`config.mk`:
```
export PLATFORM = ihp-sg13g2
export DESIGN_NAME = write_port_arbiter
export DESIGN_NICKNAME = d
export VERILOG_FILES = /design/src/rtl/write_port_arbiter.sv
export SDC_FILE = /design/constraint.sdc
export NUM_CORES = 1
export LEC_CHECK = 0
export ABC_AREA = 0
export BUFFER_PORTS_ARGS = -buffer_cell sg13g2_buf_4
export CAP_MARGIN = 20
export CORE_MARGIN = 25
export CORE_UTILIZATION = 51
export DETAILED_ROUTE_END_ITERATION = 10
export PLACE_DENSITY = 0.84
export RECOVER_POWER = 25
export SLEW_MARGIN = 20
export SYNTH_ARGS = -nofsm -noshare
export SYNTH_HDL_FRONTEND = slang
export SYNTH_SLANG_ARGS = --single-unit
```
`constraint.sdc`:
```
create_clock -name HCLK -period 2.2 [get_ports HCLK]
set_clock_uncertainty 0.2 [all_clocks]
set_input_delay 0.22 -clock HCLK [delete_from_list [all_inputs] [get_ports HCLK]]
set_output_delay 0.22 -clock HCLK [all_outputs]
set_load 0.02 [all_outputs]
```
`src/rtl/write_port_arbiter.sv`:
```
// Line-granular round-robin scheduler sharing one pixel-pair write port between two
// filter pipelines; the port stays locked to its owner for a whole image line.
module write_port_arbiter #(
    parameter int WIDTH  = 768,
    parameter int HEIGHT = 512
) (
    input  logic        HCLK,
    input  logic        HRESETn,
    input  logic        start,
    input  logic [1:0]  en,
    input  logic        req0_valid,
    input  logic [47:0] req0_data,
    output logic        req0_ready,
    input  logic        req1_valid,
    input  logic [47:0] req1_data,
    output logic        req1_ready,
    input  logic        wr_ready,
    output logic        out_valid,
    output logic [47:0] out_data,
    output logic        out_sel,
    output logic        out_last,
    output logic [15:0] out_line,
    output logic [1:0]  frame_done,
    output logic        all_done
);

    localparam int BEATS = WIDTH / 2;
    localparam int BW    = (BEATS > 1) ? $clog2(BEATS) : 1;
    localparam int LW    = $clog2(HEIGHT + 1);

    typedef enum logic [1:0] {IDLE, ARB, LINE, DONE} state_t;

    state_t          state, state_nxt;
    logic   [1:0]    done;
    logic   [BW-1:0] beat     [2];
    logic   [LW-1:0] line_cnt [2];
    logic            sel;
    logic            last_grant;

    logic            start_ok;
    logic   [1:0]    cand;
    logic            grant;
    logic            cur_valid;
    logic            xfer;
    logic            beat_last;
    logic   [LW-1:0] line_nxt;
    logic   [1:0]    done_upd;

    assign start_ok  = start && (state == IDLE || state == DONE);
    assign cand      = {req1_valid & ~done[1], req0_valid & ~done[0]};
    // Two candidates: the one that did not win last time; otherwise the sole candidate.
    assign grant     = (cand == 2'b11) ? ~last_grant : cand[1];
    assign cur_valid = sel ? req1_valid : req0_valid;
    assign xfer      = (state == LINE) && cur_valid && wr_ready;
    assign beat_last = (beat[sel] == BW'(BEATS - 1));
    assign line_nxt  = line_cnt[sel] + LW'(1);
    assign done_upd  = done | ((line_nxt == LW'(HEIGHT)) ? (2'b01 << sel) : 2'b00);

    // NOTE: sequential state uses non-blocking assignments so every register samples
    // pre-edge values regardless of process ordering.
    always_ff @(posedge HCLK or negedge HRESETn) begin
        if (!HRESETn) state <= IDLE;
        else          state <= state_nxt;
    end

    always_comb begin
        // NOTE: default assignment first so no path leaves state_nxt unassigned (no latch).
        state_nxt = state;
        unique case (state)
            IDLE, DONE: if (start_ok) state_nxt = (en == 2'b00) ? DONE : ARB;
            ARB:        if (|cand) state_nxt = LINE;
            LINE:       if (xfer && beat_last) state_nxt = (&done_upd) ? DONE : ARB;
            default:    state_nxt = IDLE;
        endcase
    end

    // NOTE: the per-requester counters are a handful of flops, not a memory, so they
    // are reset with everything else to discard a partial line.
    always_ff @(posedge HCLK or negedge HRESETn) begin
        if (!HRESETn) begin
            done       <= 2'b00;
            sel        <= 1'b0;
            last_grant <= 1'b1;
            for (int i = 0; i < 2; i++) begin
                beat[i]     <= '0;
                line_cnt[i] <= '0;
            end
        end else if (start_ok) begin
            done       <= ~en;
            last_grant <= 1'b1;
            for (int i = 0; i < 2; i++) begin
                beat[i]     <= '0;
                line_cnt[i] <= '0;
            end
        end else if (state == ARB && |cand) begin
            sel        <= grant;
            last_grant <= grant;
        end else if (xfer) begin
            if (beat_last) begin
                beat[sel]     <= '0;
                line_cnt[sel] <= line_nxt;
                done          <= done_upd;
            end else begin
                beat[sel] <= beat[sel] + BW'(1);
            end
        end
    end

    always_comb begin
        req0_ready = 1'b0;
        req1_ready = 1'b0;
        out_valid  = 1'b0;
        out_data   = '0;
        out_last   = 1'b0;
        if (state == LINE) begin
            req0_ready = ~sel & wr_ready;
            req1_ready = sel & wr_ready;
            out_valid  = cur_valid;
            out_data   = sel ? req1_data : req0_data;
            out_last   = beat_last;
        end
    end

    assign out_sel    = sel;
    assign out_line   = 16'(line_cnt[sel]);
    assign frame_done = done;
    assign all_done   = (state == DONE);

endmodule

```
==> metrics.md, run 1 <==
| Metric | Value |
|---|---|
| Crit-path max FO | 8 |
| Core Util, Final | 0.758 |
| Final non-filler cell total | 665 |
| Cts hold-fix bufs | 3 |
| Nets@finish | 767 |
| Largest area contributor in the netlist | dfrbpq_1 |
| Dpl cells | 649 |
| Initial antenna violation count | 0 |
| Io pins | 176 |
| Area share of the largest cell type after synthesis | 0.348 |
| Fill cells | 512 |
| Metal4 wire length | 636 um |
| WL Metal2 | 9.33 mm |
| Sequential-to-total area share from yosys stat | 0.348 |
| Cell repeated most along the worst path | buf_1 |
| Largest net degree at the start of global routing | 9 |
| Sink Count | 44 |
| Vias in the first global route | 3924 |
| Root Driver | buf_4 |
| Gpl congestion | 0.670 |
| Metal3 routed WL | 9.25 mm |
| Initial core utilization | 0.535 |
| Clock buffer count from CTS | 9 |
| Final Max Slew Viols | 0 |
| First-pass iteration count of the detailed router | 4 |
| Synth Cell Area | 0.00620 sq mm |
| Final wirelength | 19.2 mm |
| Crit path DAT | 1.61 ns |
| Detailed-route via count | 3917 |
| H-tree depth | 3 |
| Row cnt | 28 |
| DR vias/cell | 5.89 |
| Final min period | 2.03 ns |
| Top cells by area, synth | dfrbpq_1, nand2_1, a21oi_1 |
| Worst slew margin | 0.856 |
| Area delta synth->final | 41.6% |
| Final hold violations | 0 |
| Syn Inst Count | 466 |
| Leakage | 0.246 uW |
| Starting DRT DRC Count | 328 |
| Post-CTS sizing | 0 |
| Crit Path Class | reg -> out |
| Detailed Place HPWL | 16.7 mm |
| Pins over their fanout limit | 0 |
| IO buf count | 169 |
| GRT Overall Usage | 0.0997 |
| Worst hold path class | in -> reg |
| Setup-failing EPs final | 0 |
| Die Wd | 160 um |
| Die Y | 160 um |
| Outcome | finished, final reports clean |
| CP max stage cell | o21ai_1 |
| CTS tree | done |
| Setup TNS | 0 ns |
| Grt total ovfl | 0 |
| Core Region | 0.0116 sq mm |
| Skew-Pair Late Insertion Delay | 0.23 ns |
| Pwr dens | 343 mW/mm^2 |
| Full die area | 0.0257 sq mm |
| Routed len/inst | 28.9 um |
| Reg clk slew, reported paths | 0.05 ns |
| Critical path launch point type | register |
| Critical Path RT | 1.78 ns |
| Tap Count | 0 |
| CTS Buffer Depth | 2 |
| Drt drc | 0 |
| Slowest cell delay on critical path | 0.27 ns |
| Max-cap violations | 0 |
| DRT antenna net count | 0 |
| Synth warn | 1 |
| Final Cycle Share | 0.924 |
| Synth unique cells | 32 |
| Yosys reg bits | 44 |
| RSZ-0062 raised after global routing | no |
| Crit path cell chain | buf_1 -> nand2b_1 -> o21ai_1 -> nand4_1 -> buf_1 -> nor2_1 -> buf_4 |
| Critical Path End Type | output pin |
| Layout cell share with drive strength beyond 1 | 0.269 |
| Fmax | 0.492 GHz |
| First-pass GRT wire length | 28.9 mm |
| Inserted Diodes | 0 |
| Maximum vdd ir drop | 6.80 mV |
| Worst-Margin Slew | 0.360 ns |
| Syn_area_per_cell | 13.3 sq um |
| Post-CTS setup buffers | 0 |
-- where the power goes --
group | internal (uW) | switching [uW] | total, uW
sequential | 1160 | 53.5 | 1220
combinational | 606 | 853 | 1460
clock | 156 | 181 | 337
-- cells in the final DEF (no fill, tap or decap), types with 2 or more instances in the layout --
cell	instances
nor2_2	2
nor3_1	12
and4_1	2
nand3_1	14
a21oi_1	65
o21ai_1	13
nor3_2	4
xnor2_1	6
or2_1	3
buf_4	172
or3_1	3
nand2b_1	11
dlygate4sd3_1	3
nand2_1	119
and3_1	2
inv_1	8
xor2_1	9
a22oi_1	3
nand3b_1	3
mux2_1	27
nor2_1	33
tielo	6
buf_1	60
a221oi_1	4
and2_1	5
nand4_1	12
dfrbpq_1	44
nor2b_1	18
-- Yosys cell counts (all sizes together) --
cell    instances
a21o            1
a21oi          66
a221oi          4
a22oi           3
and2            5
and3            2
and4            2
buf            45
dfrbpq         44
inv             4
mux2           27
nand2         119
nand2b         11
nand3          14
nand3b          3
nand4          12
nor2           35
nor2b          18
nor3           16
o21ai          13
or2             3
or3             3
tielo           1
xnor2           6
xor2            9
-- sequential cells by signal (all words and copies together), names as in the netlist --
name and flops:
beat 18, frame_done 2, last_grant 1, line_cnt 20, out_sel 1, state 2
-- through the flow --
| stage | setup WS, ns | power (uW) | instance area, sq um | hold slack (ns) |
|---|---|---|---|---|
| 5_1_grt | 0.0129 | 3180 | 8780 | 0.00988 |
| 6_report | 0.167 | 3010 | 8780 | 0.0263 |
| 4_1_cts | 0.166 | 3040 | 8820 | 0.0139 |
| 2_1_floorplan | 0.649 | 2110 | 6240 | 0.0755 |
| 3_5_place_dp | 0.347 | 2700 | 8620 | 0.0986 |
| 3_3_place_gp | 0.416 | 2660 | 8620 | 0.102 |
-- worst max-delay path, delay by kind of cell, from the launching register on --
kind,cells,cell delay [ns]
and+or+nand+nor,3,0.37
AOI/OAI and AO/OA,1,0.27
buffers and inverters,3,0.48
DFF,1,0.26
-- routing by layer --
metal	GRT usage	part of all wire	vias to the layer above
Metal1	-	-	1978
Metal2	0.239	0.49	1837
Metal3	0.167	0.48	102
Metal4	0	0.033	0
Metal5	0	0	-
-- worst paths after layout --
check	from	end	slack, ns	cells past startpoint
hold / removal	start	state[0]	0.03	3
setup reg to reg	out_sel	line_cnt[6]	0.27	7
setup / recovery	out_sel	out_last	0.17	7
hold reg to reg	beat[6]	beat[6]	0.11	2
max in group asynchronous	HRESETn	beat[0]	0.80	4
min in group asynchronous	HRESETn	line_cnt[3]	0.45	2
-- cell families after synthesis --
logic type                Yosys count  share of synthesized area
other                               1                    0.00117
DFF                                44                      0.348
buffers and inverters              49                     0.0776
AOI/OAI and AO/OA                  87                      0.133
and+or+nand+nor                   243                      0.326
xor gates and xnor gates           15                     0.0351
muxes                              27                     0.0790
-- final cells by class --
cell class / instances / area (sq um) / area share
Clock buffer: 9 / 131 / 0.0149
Multi-Input combinational cell: 372 / 3560 / 0.405
Clock inverter: 4 / 21.8 / 0.00248
Tie cell: 6 / 43.5 / 0.00496
Timing Repair Buffer: 226 / 2850 / 0.325
Inverter: 4 / 21.8 / 0.00248
Sequential cell: 44 / 2160 / 0.246
(Power assumes the default switching activity.)
==> run 2: changes to the inputs <==
- REMOVE_ABC_BUFFERS: default -> 1
==> metrics.md, run 2 (same netlist as run 1, synthesis figures left out) <==
| Metric | Value |
|---|---|
| Largest regs | line_cnt x20, beat x18 |
| DR vias/cell | 5.92 (+0.43%) |
| Setup-failing EPs final | 0 (unchanged) |
| Tap Count | 0 (unchanged) |
| Most common cell after layout, fill and taps aside | buf_4 |
| Maximum vdd ir drop | 5.89 mV (-13%) |
| Layout cell share with drive strength beyond 1 | 0.272 (+0.00301) |
| Register-to-register setup slack | 0.29 ns (+0.02 ns) |
| Final Max Slew Viols | 0 (unchanged) |
| Final wirelength | 19.7 mm (+2.4%) |
| Worst slew margin | 0.856 (-0.000878) |
| Crit path cell chain | buf_1 -> buf_1 -> buf_1 -> buf_1 -> buf_1 -> nand2_1 -> a21oi_1 -> buf_4 |
| Routed len/inst | 29.6 um (+2.4%) |
| Detailed-route via count | 3934 (+0.43%) |
| Starting DRT DRC Count | 254 (-23%) |
| Nets@finish | 767 (unchanged) |
| First-pass GRT wire length | 29.1 mm (+0.70%) |
| Max-cap violations | 0 (unchanged) |
| Vias in the first global route | 3813 (-2.8%) |
| Critical Path End Type | output pin |
| Largest Register | line_cnt |
| GR Util Metal4 | 0.00262 (+0.00262) |
| DRT antenna net count | 0 (unchanged) |
| CTS tree | done |
| First-pass iteration count of the detailed router | 4 (unchanged) |
| Slowest cell delay on critical path | 0.22 ns (-0.05 ns) |
| Core Region | 0.0116 sq mm (unchanged) |
| Reg clk slew, reported paths | 0.05 ns (about the same) |
| HP Start | start |
| RSZ-0062 raised after global routing | no |
| Leading cell types in the layout, fill and taps excluded | buf_4, nand2_1, a21oi_1 |
| Sink Count | 44 (unchanged) |
| Fmax | 0.496 GHz (+0.82%) |
| H-tree depth | 3 (unchanged) |
| Pins over their fanout limit | 0 (unchanged) |
| Clock buffer count from CTS | 9 (unchanged) |
| Crit path buffers/inverters | 6 (+3) |
| Crit-path max FO | 8 (unchanged) |
| Delay-heaviest family, CP | buffers and inverters |
| Post-CTS sizing | 0 (unchanged) |
| GRT busiest layer | Metal2 |
| Full die area | 0.0257 sq mm (unchanged) |
| Leakage | 0.247 uW (+0.38%) |
| Root Driver | buf_4 |
| Pwr dens | 343 mW/mm^2 (about the same) |
| Final Cycle Share | 0.916 (-0.00750) |
| Outcome | finished, final reports clean |
| Setup TNS | 0 ns (unchanged) |
| Initial core utilization | 0.535 (unchanged) |
| Die Wd | 160 um (unchanged) |
| Critical Path RT | 1.78 ns (about the same) |
| Skew-Pair Late Insertion Delay | 0.23 ns (about the same) |
| Final min period | 2.02 ns (-0.0165 ns) |
| Worst hold path class | in -> reg |
| Final hold violations | 0 (unchanged) |
| Crit path from | out_sel |
| Largest register FFs | 20 (unchanged) |
| Worst-Margin Slew | 0.362 ns (+0.00220 ns) |
| Crit path DAT | 1.60 ns (about the same) |
| Crit Path Class | reg -> out |
| CP max stage cell | dfrbpq_1 |
| Critical path launch point type | register |
| Grt total ovfl | 0 (unchanged) |
| Gpl congestion | 0.658 (-1.7%) |
| IO buf count | 169 (unchanged) |
| Area delta synth->final | 41.8% |
| Die Y | 160 um (unchanged) |
| GRT Overall Usage | 0.101 (+0.00118) |
| Initial antenna violation count | 0 (unchanged) |
| Core Util, Final | 0.759 (+0.00125) |
| Cell repeated most along the worst path | buf_1 |
| CTS Buffer Depth | 2 (unchanged) |
| R2R Path Start | out_sel |
| Largest net degree at the start of global routing | 9 (unchanged) |
| Row cnt | 28 (unchanged) |
| GR Util Metal3 | 0.159 (-0.00782) |
| Inserted Diodes | 0 (unchanged) |
| Grt Metal2 use | 0.252 (+0.0129) |
| Drt drc | 0 (unchanged) |
| Detailed Place HPWL | 17.1 mm (+2.0%) |
| Io pins | 176 (unchanged) |
==> run 2: worst paths after layout <==
kind	cells after the start	end
min	3	state[0]
min in group asynchronous	2	beat[15]
min reg2reg	2	beat[15]
max reg2reg	7	state[1]
max in group asynchronous	4	line_cnt[14]
max	8	out_data[47]
==> run 2: area by class of cell <==
type / count / area, sq um
sequential: 44 / 2160
fill: 518 / 2790
inverter: 4 / 21.8
tie: 6 / 43.5
multi-input combinational: 372 / 3560
timing repair buffer: 226 / 2860
clock inverter: 4 / 21.8
clock buffer: 9 / 131
==> run 2: layer usage <==
| metal | routed length (um) | share of wire | vias to the layer above |
|---|---|---|---|
| Metal5 | 0 | 0 | - |
| Metal1 | - | - | 1983 |
| Metal2 | 9940 | 0.50 | 1812 |
| Metal4 | 860 | 0.044 | 0 |
| Metal3 | 8890 | 0.45 | 139 |
==> run 2: power by group <==
part	total, uW	internal [uW]	switching, uW
Combinational	1470	606	864
Sequential	1210	1160	47.9
Clock	337	156	181
==> run 2: tightest hold or removal path: cells and delay by family <==
kind	cells	cell delay, ns
compound gates	2	0.15
buf+inv	1	0.07
==> run 2: timing repair <==
action	in CTS	in global routing
endpoints found under the hold margin	3	0
setup buffers	0	0
hold buffers	3	0
==> run 2: through the flow <==
stage	area, sq um	hold slack (ns)	cells	power (uW)	setup WS (ns)
3_3_place_gp	8620	0.0933	649	2660	0.437
5_1_grt	8790	0.0340	665	3190	0.0259
6_report	8790	0.0426	665	3020	0.184
2_1_floorplan	5780	0.0775	426	2010	-0.950
4_1_cts	8820	0.0276	665	3040	0.197
3_5_place_dp	8620	0.101	649	2700	0.318
